`config.mk`:
```
export PLATFORM = ihp-sg13g2
export DESIGN_NAME = clk_gate_ctrl
export DESIGN_NICKNAME = d
export VERILOG_FILES = /design/src/rtl/clk_gate_ctrl.sv
export SDC_FILE = /design/constraint.sdc
export NUM_CORES = 1
export LEC_CHECK = 0
export BUFFER_PORTS_ARGS = -buffer_cell sg13g2_buf_2
export CORE_MARGIN = 30
export CORE_UTILIZATION = 60
export CTS_CLUSTER_DIAMETER = 60
export DETAILED_ROUTE_END_ITERATION = 8
export PLACE_DENSITY = 0.82
export SKIP_LAST_GASP = 1
export SYNTH_ARGS = -nofsm -noshare
export SYNTH_HDL_FRONTEND = slang
export SYNTH_SLANG_ARGS = --single-unit
```
`constraint.sdc`:
```
create_clock -name free_clk -period 1.1 [get_ports free_clk]
set_clock_uncertainty 0.05 [all_clocks]
set_input_delay 0.11 -clock free_clk [delete_from_list [all_inputs] [get_ports free_clk]]
set_output_delay 0.11 -clock free_clk [all_outputs]
set_load 0.02 [all_outputs]
```
`src/rtl/clk_gate_ctrl.sv`:
```
// rtl/clk_gate_ctrl.sv - per-channel idle-driven clock gating with glitch-free latch-based gates
`timescale 1ns/1ps
module clk_gate_ctrl #(
    parameter int NUM_CH      = 4,
    parameter int IDLE_W      = 8,
    parameter int IDLE_THRESH = 16,
    parameter int WAKE_CYC    = 2
) (
    input  logic              free_clk,
    input  logic              reset_n,
    input  logic              test_en,
    input  logic [NUM_CH-1:0] req,
    output logic [NUM_CH-1:0] gated_clk,
    output logic [NUM_CH-1:0] ready,
    output logic [NUM_CH-1:0] ch_gated
);

    localparam logic [1:0] ST_RUN   = 2'd0;
    localparam logic [1:0] ST_GATED = 2'd1;
    localparam logic [1:0] ST_WAKE  = 2'd2;

    localparam logic [IDLE_W-1:0] IDLE_LAST = IDLE_W'(IDLE_THRESH - 1);
    localparam logic [3:0]        WAKE_LOAD = 4'(WAKE_CYC - 1);

    for (genvar i = 0; i < NUM_CH; i++) begin : g_ch
        logic [1:0]        state_q, state_d;
        logic [IDLE_W-1:0] idle_q, idle_d;
        logic [3:0]        wake_q, wake_d;
        logic              en_q, ready_q, gated_q;
        logic              en_lat;

        always_comb begin
            state_d = state_q;
            idle_d  = idle_q;
            wake_d  = wake_q;
            case (state_q)
                ST_RUN: begin
                    // Activity on the threshold cycle keeps the channel running.
                    if (req[i]) begin
                        idle_d = '0;
                    end else if (idle_q == IDLE_LAST) begin
                        state_d = ST_GATED;
                        idle_d  = '0;
                    end else begin
                        idle_d = idle_q + IDLE_W'(1);
                    end
                end
                ST_GATED: begin
                    if (req[i]) begin
                        state_d = ST_WAKE;
                        wake_d  = WAKE_LOAD;
                    end
                end
                ST_WAKE: begin
                    if (wake_q == 4'd0) begin
                        state_d = ST_RUN;
                        idle_d  = '0;
                    end else begin
                        wake_d = wake_q - 4'd1;
                    end
                end
                default: begin
                    state_d = ST_RUN;
                    idle_d  = '0;
                    wake_d  = '0;
                end
            endcase
        end

        always_ff @(posedge free_clk or negedge reset_n) begin
            if (!reset_n) begin
                state_q <= ST_RUN;
                idle_q  <= '0;
                wake_q  <= '0;
                en_q    <= 1'b1;
                ready_q <= 1'b1;
                gated_q <= 1'b0;
            end else begin
                state_q <= state_d;
                idle_q  <= idle_d;
                wake_q  <= wake_d;
                en_q    <= test_en | (state_d != ST_GATED);
                ready_q <= test_en | (state_d == ST_RUN);
                gated_q <= (state_d == ST_GATED);
            end
        end

        // Enable may only change while the clock is low, so the AND never clips a high phase.
        always_latch begin
            if (!reset_n) begin
                en_lat <= 1'b1;
            end else if (!free_clk) begin
                en_lat <= en_q;
            end
        end

        assign gated_clk[i] = free_clk & en_lat;
        assign ready[i]     = ready_q;
        assign ch_gated[i]  = gated_q;
    end

endmodule

```
`ihp-sg13g2_excerpts/config.mk`:
```
# From ihp-sg13g2/config.mk (excerpt)
# The design's config.mk overrides what is set with ?=.
export DONT_USE_CELLS += \
sg13g2_lgcp_1 \
sg13g2_sighold \
sg13g2_slgcp_1 \
sg13g2_dfrbp_2
export CORE_MARGIN ?= 17.5
export PLACE_DENSITY ?= 0.65
export MIN_ROUTING_LAYER    ?= Metal2
export MAX_ROUTING_LAYER    ?= Metal5
```
`ihp-sg13g2_excerpts/tech.lef`:
```
# From ihp-sg13g2/lef/sg13g2_tech.lef (excerpt)
LAYER Metal1
  TYPE ROUTING ;
  DIRECTION HORIZONTAL ;
  PITCH 0.42 ;
  WIDTH 0.16 ;
END Metal1
LAYER Metal2
  TYPE ROUTING ;
  DIRECTION VERTICAL ;
  PITCH 0.48 ;
  WIDTH 0.20 ;
END Metal2
LAYER Metal3
  TYPE ROUTING ;
  DIRECTION HORIZONTAL ;
  PITCH 0.42 ;
  WIDTH 0.20 ;
END Metal3
LAYER Metal4
  TYPE ROUTING ;
  DIRECTION VERTICAL ;
  PITCH 0.48 ;
  WIDTH 0.20 ;
END Metal4
LAYER Metal5
  TYPE ROUTING ;
  DIRECTION HORIZONTAL ;
  PITCH 0.42 ;
  WIDTH 0.20 ;
END Metal5
# From ihp-sg13g2/lef/sg13g2_stdcell.lef (excerpt)
SITE CoreSite
  CLASS CORE ;
  SIZE 0.48 BY 3.78 ;
END CoreSite
```
`ihp-sg13g2_excerpts/setRC.tcl`:
```
# From ihp-sg13g2/setRC.tcl (excerpt)
# Resistance in kohm and capacitance in pF, per um of wire. Final timing uses extracted values instead.
set_layer_rc -layer Metal2 -resistance 2.53519E-03 -capacitance 1.69121E-04
set_layer_rc -layer Metal3 -resistance 1.54329E-03 -capacitance 1.82832E-04
set_layer_rc -layer Metal4 -resistance 6.31424E-04 -capacitance 1.66454E-04
set_layer_rc -layer Metal5 -resistance 6.84051E-04 -capacitance 8.57431E-05
set_wire_rc -signal -resistance 2.07259E-03 -capacitance 1.73072E-04
set_wire_rc -clock -resistance 2.48603E-03 -capacitance 1.44812E-04
```
`ihp-sg13g2_excerpts/cells.lib`:
```
/* Parts of the Liberty data used for synthesis and timing (excerpt, values as in the source). It
   holds, for a selection of cell families, the type with the most instances after synthesis (run
   1). Other cells, attributes and tables are omitted. */
/* ihp-sg13g2/lib/sg13g2_stdcell_typ_1p20V_25C.lib */
library (sg13g2_stdcell_typ_1p20V_25C) {
  delay_model : table_lookup;
  capacitive_load_unit (1,pf);
  leakage_power_unit : "1pW";
  time_unit : "1ns";
  voltage_unit : "1V";
  input_threshold_pct_fall : 50;
  input_threshold_pct_rise : 50;
  nom_temperature : 25;
  nom_voltage : 1.2;
  output_threshold_pct_fall : 50;
  output_threshold_pct_rise : 50;
  slew_lower_threshold_pct_fall : 20;
  slew_lower_threshold_pct_rise : 20;
  slew_upper_threshold_pct_fall : 80;
  slew_upper_threshold_pct_rise : 80;
  operating_conditions (sg13g2_stdcell_typ_1p20V_25C) {
    process : 1;
    temperature : 25;
    voltage : 1.2;
  }
  cell (sg13g2_dfrbpq_1) {
    area : 48.9888;
    cell_leakage_power : 510.516;
    pin (Q) {
      direction : "output";
      function : "IQ";
    }
    pin (CLK) {
      direction : "input";
      capacitance : 0.00276968;
    }
    pin (D) {
      direction : "input";
      capacitance : 0.00141962;
    }
    pin (RESET_B) {
      direction : "input";
      capacitance : 0.00508666;
    }
    ff (IQ,IQN) {
      clear : "RESET_B'";
      clocked_on : "CLK";
      next_state : "D";
    }
  }
  cell (sg13g2_nand2_1) {
    area : 7.2576;
    cell_leakage_power : 81.2456;
    pin (Y) {
      direction : "output";
      function : "!(A*B)";
    }
    pin (A) {
      direction : "input";
      capacitance : 0.00288593;
    }
    pin (B) {
      direction : "input";
      capacitance : 0.00297812;
    }
  }
  cell (sg13g2_o21ai_1) {
    area : 9.072;
    cell_leakage_power : 126.64;
    pin (Y) {
      direction : "output";
      function : "!((A1+A2)*B1)";
    }
    pin (A1) {
      direction : "input";
      capacitance : 0.00337155;
    }
    pin (A2) {
      direction : "input";
      capacitance : 0.0033406;
    }
    pin (B1) {
      direction : "input";
      capacitance : 0.00320963;
    }
  }
}
```
## Yosys cells after proc, flatten, opt, wreduce, memory -nomap -nowiden

Cells that the tools add are included.

- Register bits after elaboration: 68
- Latch bits: 4
- Output and inout bits: 12

- $add $sub $neg: 8
- Equal/unequal tests: 32
- Mux-type cells: 58
- Bitwise gates (word level): 20
- Reductions and logical operators: 20

Operators with widths:

| cell | number |
|---|---|
| 8-bit two-way mux | 12 |
| 8-bit case mux with 3 select lines | 4 |
| 4-bit case mux with 3 select lines | 4 |
| 8-bit by 1-bit adder with 8-bit output, second input constant | 4 |
| 8-bit by 4-bit equality test with 1-bit output, second input constant | 4 |
| 2-bit two-way mux | 16 |
| 4-bit two-way mux | 8 |
| 2-bit != test, second input constant | 12 |
| 2-bit case mux with 3 select lines | 4 |
| 2-bit by 1-bit equality test with 1-bit output, second input constant | 8 |
| 2-bit zero test | 8 |
| 4-bit zero test | 4 |
| 4-bit by 1-bit subtractor with 4-bit output, second input constant | 4 |
| 3-bit AND reduction | 4 |
| 1-bit two-way mux | 10 |
| 2-bit equality test, second input constant | 4 |
| 2-bit by 1-bit != test with 1-bit output, second input constant | 4 |
| 1-bit inverter | 8 |
| 1-bit bitwise OR | 8 |
| 2-bit AND reduction | 4 |
| 1-bit bitwise AND | 4 |

## Longest topological paths before layout

Gate-level depths: netlist (run 1).

- Depth after elaboration: 6
- Mapped depth: 6
- Depth with buffers taken out: 4

## The excerpt's cells in the synthesized netlist (run 1)

Cells by type:

| library cell | number | area of all instances (sq um) |
|---|---|---|
| dfrbpq_1 | 64 | 3135.3 |
| o21ai_1 | 57 | 517.1 |
| nand2_1 | 35 | 254.0 |
| other types (29) | 226 | 2309.6 |
| total | 382 | 6216.0 |

==> run_results.csv, run 1 <==
group,metric,value,unit
global_routing,grtUsageTotal,5.64,%
timing,rsz0062_at_grt,"yes",
placement,gp_congestion,0.483,
run,max_cap_viol_count,0,
detailed_routing,ant_nets,0,
detailed_routing,vias_per_cell,6.39,
die,die_h,162,um
timing,hold_ws,-0.425,ns
layout,fin_util,71.9,%
layout,layout-drive-gt1-share,17.3,%
logic_synthesis,yosysTopAreaCell,"dfrbpq_1",
setup_path,cp_data_arrival_time,1.26,ns
global_routing,grt_pass1_vias,2776,
worst_hold_path,hp-class,"input pin to clock gate",
pwr,peakVddDrop,0.0113,V
logic_synthesis,syn_area,6220,um2
detailed_routing,wire_per_inst,22.2,um
clocking,path_clk_slew,0.03,ns
setup_path,crit_chain,"and2_1 > buf_8",
timing,relSlewSlack,89.0,%
logic_synthesis,synthCells,382,
setup_path,cp_top_family,"latches",
global_routing,grt_max_degree,17,
logic_synthesis,synth_flop_cell,"dfrbpq_1",
die,initial_core_util,62.4,%
placement,port_buffers,18,
logic_synthesis,synth_mux_area_share,0.292,%
layout,stdcell_area,7160,um2
timing,fin_ws,-0.319,ns
placement,hpwl,6.77,mm
logic_synthesis,synth_area_leaders,"dfrbpq_1 50%, o21ai_1 8.3%, a21oi_1 4.8%, nand2_1 4.1%, nor2_1 3.0%",
clocking,clkLatencyLatePin,0.40,ns
setup_path,critPathMaxFanout,1,
setup_path,path_buf_inv,1,
run_status,violations,"hold timing, fanout limit, setup timing",
logic_synthesis,yosys_warnings,1,
detailed_routing,drt_iter0_drc,209,
detailed_routing,drtPass1Iterations,4,
detailed_routing,wl_metal2,5.69,mm
run_status,status,"complete, but fails checks",
layout,antennaDiodeCount,0,
detailed_routing,metal3_length,3.89,mm
detailed_routing,wirelength,9.92,mm
setup_path,timing.critical_path.to_type,"output port",
setup_path,critPathMaxStageDelay,0.16,ns
global_routing,grt_pass1_wl,16.3,mm
pwr,leakagePower,0.227,uW
detailed_routing,drc_errors,0,
global_routing,gr-total-overflow,0,
layout,nets,454,
logic_synthesis,synthSimpleGateAreaFrac,23.0,%
logic_synthesis,synthesis.nets,389,
die,die_w,162,um
timing,tns,-1.25,ns
timing,finalSetupViolCount,8,
setup_path,worstSetupPathType,"latch to output port",
logic_synthesis,ys_ff_latch,68,
detailed_routing,routed-wl-metal4,331,um
timing,drv_fanout,1,
die,io_pins,19,
clocking,cts-hold-fix-buffers,5,
logic_synthesis,yosys-top-cells-count,"64 x dfrbpq_1, 57 x o21ai_1, 35 x nand2_1",
global_routing,antenna_found_initial,0,
timing,worst_pin_slew,0.277,ns
logic_synthesis,synth_comb_area_leader,"simple AND/OR/NAND/NOR gates",
die,dieArea,26200,um2
logic_synthesis,synth_cell_types,32,
placement,dp_slack,0.0466,ns
timing,slew_viol_final,0,
placement,placed_area,6350,um2
setup_path,crit_slowest_cell,"dlhq_1",
logic_synthesis,synth_compound_area_share,15.9,%
die,num_tap_cells,0,
setup_path,cp.required,0.94,ns
die,num_rows,26,
pwr,cellPowerDensity,933,nW/um2
timing,hold_violations,3,
clocking,cts_tree,"done",
detailed_routing,vias,2852,
logic_synthesis,synth_most_common_cell,"dfrbpq_1",
layout,syn_to_final_growth,15.1,%
setup_path,crit_path_start_kind,"latch",
logic_synthesis,synth_top_area_share,50.4,%
die,design.core.area,9950,um2
logic_synthesis,avgSynthCellArea,16.3,um2
logic_synthesis,synth_xor_area_share,1.63,%
-- metrics by stage --
stage,instances,hold slack [ns],total power (uW)
final,446,-0.425,6680
after global routing,446,-0.417,6940
after CTS,443,-0.425,6700
after global placement,407,-0.291,4110
after detailed placement,407,-0.285,4140
after floorplan,382,-0.490,3920
-- cells by family after synthesis --
family / count (synthesis)
buffers and inverters: 49
AND/OR/NAND/NOR: 153
latches: 4
multiplexers: 1
XOR/XNOR: 7
AO/OA/AOI/OAI: 104
flip-flops: 64
-- worst paths after layout --
check	start	endpoint	slack, ns	cells past startpoint
setup / recovery	g_ch[1].en_lat	gated_clk[1]	-0.32	2
hold / removal	reset_n	clock gate	-0.43	2
setup reg to reg	g_ch[3].idle_q[1]	g_ch[3].idle_q[7]	0.04	4
hold reg to reg	g_ch[2].wake_q[3]	g_ch[2].wake_q[3]	0.24	2
max in group asynchronous	reset_n	g_ch[0].wake_q[3]	0.60	3
max in group gated	reset_n	clock gate	0.86	2
min in group asynchronous	reset_n	g_ch[0].idle_q[4]	-0.13	1
min in group free_clk	reset_n	g_ch[3].en_lat	0	3
-- per-layer routing --
metal | global-route usage (%) | up-vias | part of all wire, %
Metal1 | - | 1491 | -
Metal3 | 8.03 | 61 | 39
Metal2 | 15.2 | 1300 | 57
Metal4 | 0.121 | 0 | 3.3
Metal5 | 0 | - | 0
-- registers in the layout, indices dropped and copies added, names as in the netlist --
| register | count |
|---|---|
| g_ch.wake_q | 16 |
| g_ch.state_q | 8 |
| g_ch.en_lat | 4 |
| g_ch.idle_q | 32 |
| g_ch.en_q | 4 |
| g_ch.ready_q | 4 |
-- timing repair --
| item | 4_1_cts | 5_1_grt |
|---|---|---|
| hold endpoints to repair | 43 | 5 |
| pin swaps | 4 | 6 |
| setup buffers | 0 | 4 |
| endpoints found under the setup margin | 10 | 21 |
| gates resized for setup | 8 | 15 |
-- worst register-to-register path: cells and delay by family (launching register included) --
family / cells / stage delay [ns]
AO/OA/AOI/OAI: 1 / 0.11
XOR/XNOR: 1 / 0.13
AND/OR/NAND/NOR: 2 / 0.41
flip-flops: 1 / 0.22
-- where the power goes --
part / switching [uW] / internal (uW) / total, uW
Clock: 934 / 1860 / 2790
Sequential: 117 / 3410 / 3530
Combinational: 203 / 151 / 355
Total: 1250 / 5420 / 6680
-- area by class of cell --
class	count	area (um2)
flip-flops and latches	68	3270
fillers	435	2800
multi-input cells	265	2550
clock buffers	34	693
repair buffers	54	504
inverters	24	131
clock inverters	1	5.44
-- placed cells by master, fill, tap and decap left out, types with 2 or more instances in the layout --
| cell type | instances |
|---|---|
| inv_1 | 25 |
| nand4_1 | 7 |
| buf_8 | 23 |
| a21o_1 | 10 |
| dlhq_1 | 4 |
| o21ai_1 | 57 |
| dfrbpq_2 | 8 |
| a22oi_1 | 3 |
| nand3_1 | 19 |
| or3_1 | 3 |
| nor4_1 | 3 |
| nand2b_1 | 12 |
| nor2_1 | 26 |
| and4_1 | 3 |
| nor4_2 | 4 |
| nor3_1 | 10 |
| nand2_1 | 35 |
| dfrbpq_1 | 56 |
| buf_1 | 26 |
| buf_4 | 14 |
| nor2b_1 | 11 |
| a21oi_1 | 33 |
| xnor2_1 | 2 |
| nor3_2 | 3 |
| buf_2 | 20 |
| and3_1 | 4 |
| dlygate4sd3_1 | 5 |
| and2_1 | 7 |
| xor2_1 | 5 |
Power figures use the tool's default switching activity.
==> run 2: changes to the inputs <==
--- a/config.mk
+++ b/config.mk
@@ -10,6 +10,7 @@
 export CORE_UTILIZATION = 60
 export CTS_CLUSTER_DIAMETER = 60
 export DETAILED_ROUTE_END_ITERATION = 8
+export HOLD_SLACK_MARGIN = 0.12
 export PLACE_DENSITY = 0.82
 export SKIP_LAST_GASP = 1
 export SYNTH_ARGS = -nofsm -noshare
==> run_results.csv, run 2 (same netlist as run 1, synthesis figures left out) <==
group,metric,value,unit
pwr,total_power,6690,uW
die,num_tap_cells,0,
timing,hold_violations,3,
die,io_pins,19,
setup_path,r2r_start,"g_ch[3].wake_q[2]",
timing,rsz0062_at_grt,"yes",
timing,worst_pin_slew,0.286,ns
run,max_cap_viol_count,0,
run_status,status,"complete, but fails checks",
setup_path,timing.critical_path.to_type,"output port",
global_routing,grt_pass1_vias,2795,
timing,tns,-1.25,ns
clocking,clkLatencyLatePin,0.40,ns
die,dieArea,26200,um2
detailed_routing,wl_metal2,5.65,mm
detailed_routing,wirelength,10.2,mm
pwr,cellPowerDensity,921,nW/um2
placement,hpwl,6.77,mm
layout,layout_commonest_cell,"o21ai_1",
layout,antennaDiodeCount,0,
die,die_w,162,um
global_routing,grtUsageTotal,5.71,%
global_routing,antenna_found_initial,0,
global_routing,gr-total-overflow,0,
setup_path,cp-startpoint,"g_ch[1].en_lat",
setup_path,rrSetupSlack,0.06,ns
placement,gp_congestion,0.483,
die,num_rows,26,
clocking,cts-hold-fix-buffers,9,
global_routing,grt_max_degree,17,
detailed_routing,routed-wl-metal4,455,um
timing,finalSetupViolCount,8,
timing,hold_ws,-0.428,ns
die,initial_core_util,62.4,%
setup_path,worstSetupPathType,"latch to output port",
timing,slew_viol_final,0,
layout,nets,462,
layout,largestRegisters,"g_ch.idle_q (32), g_ch.wake_q (16), g_ch.state_q (8)",
detailed_routing,ant_nets,0,
detailed_routing,metal3_length,4.03,mm
detailed_routing,vias_per_cell,6.46,
setup_path,critPathMaxFanout,1,
worst_hold_path,min_from,"reset_n",
timing,drv_fanout,1,
die,die_h,162,um
clocking,path_clk_slew,0.03,ns
layout,final_cell_mix,"57 x o21ai_1, 54 x dfrbpq_1, 35 x nand2_1",
setup_path,crit_path_start_kind,"latch",
layout,largest_register_ffs,32,
setup_path,cp.required,0.94,ns
setup_path,cp_data_arrival_time,1.26,ns
detailed_routing,drtPass1Iterations,4,
timing,fin_ws,-0.318,ns
layout,syn_to_final_growth,16.8,%
pwr,peakVddDrop,0.0113,V
clocking,cts_tree,"done",
placement,dp_slack,0.0466,ns
detailed_routing,drt_iter0_drc,194,
placement,port_buffers,18,
worst_hold_path,hp-class,"input pin to clock gate",
timing,relSlewSlack,88.6,%
die,design.core.area,9950,um2
detailed_routing,drc_errors,0,
layout,top_register,"g_ch.idle_q",
pwr,leakagePower,0.223,uW
detailed_routing,vias,2933,
detailed_routing,wire_per_inst,22.4,um
global_routing,grt_pass1_wl,16.5,mm
run_status,violations,"hold timing, fanout limit, setup timing",
layout,layout-drive-gt1-share,17.6,%
## run 2: power breakdown
part | total, uW | internal [uW] | switching [uW]
registers | 3530 | 3410 | 117
logic | 366 | 161 | 205
clock network | 2790 | 1860 | 929
## run 2: timing repair
item                                    in CTS  in global routing
pin swaps                                    4                  6
resized for setup                            8                 18
setup buffers                                0                  7
endpoints found under the hold margin       84                  7
gates cloned                                 0                  0
endpoints found under the setup margin      10                 21
## run 2: layout make-up
cell class	count	area [um2]
flip-flops and latches	68	3280
fillers	423	2700
multi-input cells	265	2550
clock buffers	34	693
repair buffers	62	601
inverters	24	131
clock inverters	1	5.44
## run 2: worst max-delay path, cell delays in order (launching register included)
cell and delay, ns:
dlhq_1 0.16, and2_1 0.10, buf_8 0.08
## run 2: final timing paths
kind                                          end  cells past startpoint
worst max-delay path                 gated_clk[1]                      2
worst min-delay path                   clock gate                      2
worst max register to register  g_ch[3].idle_q[6]                      5
worst min register to register  g_ch[2].wake_q[3]                      2
max in group asynchronous       g_ch[2].idle_q[6]                      3
max in group gated                     clock gate                      2
min in group asynchronous       g_ch[0].idle_q[4]                      1
min in group free_clk              g_ch[3].en_lat                      3
## run 2: metal layers
| metal | vias up | share of wire, % | global-route usage (%) |
|---|---|---|---|
| Metal4 | 5 | 4.5 | 0.121 |
| Metal1 | 1512 | - | - |
| Metal3 | 86 | 40 | 8.11 |
| Metal5 | - | 0.16 | 0 |
| Metal2 | 1330 | 56 | 15.5 |
## run 2: through the flow
| stage | instances | util (%) | cell area, um2 |
|---|---|---|---|
| after floorplan | 382 | - | 6220 |
| after global placement | 407 | 63.8 | 6350 |
| after detailed placement | 407 | 63.8 | 6350 |
| after CTS | 447 | 71.9 | 7160 |
| after global routing | 454 | 72.9 | 7260 |
| final | 454 | 72.9 | 7260 |
==> run 3: changes to the inputs <==
--- a/config.mk
+++ b/config.mk
@@ -12,6 +12,7 @@
 export DETAILED_ROUTE_END_ITERATION = 8
 export HOLD_SLACK_MARGIN = 0.12
 export PLACE_DENSITY = 0.82
+export SETUP_SLACK_MARGIN = 0.15
 export SKIP_LAST_GASP = 1
 export SYNTH_ARGS = -nofsm -noshare
 export SYNTH_HDL_FRONTEND = slang
==> run_results.csv, run 3 (same netlist as run 1, synthesis figures left out) <==
group,metric,value,unit
timing,hold_ws,-0.520,ns
timing,fin_ws,-0.315,ns
global_routing,gr-total-overflow,0,
die,initial_core_util,62.4,%
detailed_routing,vias_per_cell,6.57,
layout,layout_commonest_cell,"buf_1",
setup_path,crit_path_start_kind,"latch",
layout,nets,514,
worst_hold_path,worstHoldPathCells,1,
setup_path,crit_slowest_cell,"dlhq_1",
setup_path,rrSetupSlack,0.02,ns
detailed_routing,drc_errors,0,
setup_path,rr_endpoint,"g_ch[0].idle_q[6]",
die,dieArea,26200,um2
die,num_rows,26,
global_routing,grtUsageTotal,6.30,%
timing,relSlewSlack,88.2,%
setup_path,cp.required,0.94,ns
global_routing,grt_max_degree,17,
detailed_routing,ant_nets,0,
timing,hold_violations,5,
worst_hold_path,min_from,"reset_n",
layout,layout-drive-gt1-share,28.1,%
clocking,clkLatencyLatePin,0.41,ns
detailed_routing,wirelength,12.6,mm
detailed_routing,wire_per_inst,24.9,um
setup_path,cp_data_arrival_time,1.26,ns
die,io_pins,19,
global_routing,grt_pass1_wl,18.1,mm
setup_path,path_buf_inv,1,
worst_hold_path,hp-class,"input pin to clock gate",
setup_path,crit_chain,"and2_2 > buf_8",
timing,rsz0062_at_grt,"yes",
placement,gp_congestion,0.480,
setup_path,cp_top_family,"latches",
setup_path,critPathMaxStageDelay,0.17,ns
global_routing,antenna_found_initial,0,
placement,hpwl,7.05,mm
timing,slew_viol_final,0,
placement,placed_area,6340,um2
layout,top_register,"g_ch.idle_q",
clocking,cts_tree,"done",
run_status,status,"complete, but fails checks",
placement,dp_slack,0.0655,ns
die,design.core.area,9950,um2
detailed_routing,vias,3324,
timing,finalSetupViolCount,8,
pwr,peakVddDrop,0.00852,V
clocking,cts-hold-fix-buffers,7,
global_routing,grt_pass1_vias,2983,
setup_path,critPathMaxFanout,1,
setup_path,r2r_start,"g_ch[0].state_q[0]",
die,num_tap_cells,0,
layout,syn_to_final_growth,28.3,%
die,die_h,162,um
run_status,violations,"hold timing, fanout limit, setup timing",
timing,drv_fanout,1,
setup_path,worstSetupPathType,"latch to output port",
setup_path,timing.critical_path.to_type,"output port",
layout,fin_util,80.1,%
layout,stdcell_area,7980,um2
pwr,leakagePower,0.194,uW
layout,largestRegisters,"g_ch.idle_q (32), g_ch.wake_q (16), g_ch.state_q (8)",
layout,antennaDiodeCount,0,
pwr,cellPowerDensity,875,nW/um2
detailed_routing,drtPass1Iterations,5,
layout,largest_register_ffs,32,
placement,port_buffers,18,
clocking,path_clk_slew,0.03,ns
timing,worst_pin_slew,0.296,ns
detailed_routing,drt_iter0_drc,439,
die,die_w,162,um
layout,final_cell_mix,"74 x buf_1, 57 x o21ai_1, 32 x dfrbpq_1, 32 x dfrbpq_2, 31 x nand2_1",
run,max_cap_viol_count,0,
setup_path,ff2ff_path_depth,5,
pwr,total_power,6980,uW
run 3: worst reg2reg max path, stage by stage (launching register included):
cell,delay [ns]
dfrbpq_2,0.20
buf_1,0.12
or3_1,0.25
a21oi_1,0.11
o21ai_1,0.11
o21ai_1,0.08
run 3: layout make-up:
cell class | count | area, um2
clock buffers | 38 | 733
clock inverters | 1 | 5.44
fillers | 360 | 1980
inverters | 24 | 134
multi-input cells | 265 | 2680
flip-flops and latches | 68 | 3320
repair buffers | 110 | 1110
run 3: timing repair:
item / 4_1_cts / 5_1_grt
cloned: 0 / 0
setup buffers: 21 / 36
resized for setup: 54 / 38
setup endpoints to repair: 42 / 55
hold endpoints to repair: 74 / 5
pin swaps: 19 / 32
run 3: per-layer routing:
metal	share of wire [%]	routed length, um	global-route usage [%]	vias up
Metal3	35	4450	8.60	218
Metal2	55	6990	17.4	1486
Metal5	0.13	17	0	-
Metal4	9.1	1150	0.207	6
Metal1	-	-	-	1614
run 3: metrics by stage:
stage	TNS (ns)	std cells	hold slack (ns)
2_1_floorplan	0	382	-0.490
3_3_place_gp	0	407	-0.386
3_5_place_dp	0	407	-0.382
4_1_cts	-1.25	470	-0.521
5_1_grt	-1.43	506	-0.519
6_report	-1.24	506	-0.520
run 3: where the power goes:
part | internal [uW] | switching [uW]
combinational | 213 | 265
sequential | 3430 | 106
clock | 1950 | 1010
run 3: worst max-delay path by stage:
stage | from | to | cells after the start
2_1_floorplan | g_ch[0].en_lat | gated_clk[0] | 1
3_3_place_gp | g_ch[1].en_lat | gated_clk[1] | 2
3_5_place_dp | g_ch[3].en_lat | gated_clk[3] | 2
4_1_cts | g_ch[3].en_lat | gated_clk[3] | 2
5_1_grt | g_ch[2].en_lat | gated_clk[2] | 2
6_report | g_ch[2].en_lat | gated_clk[2] | 2
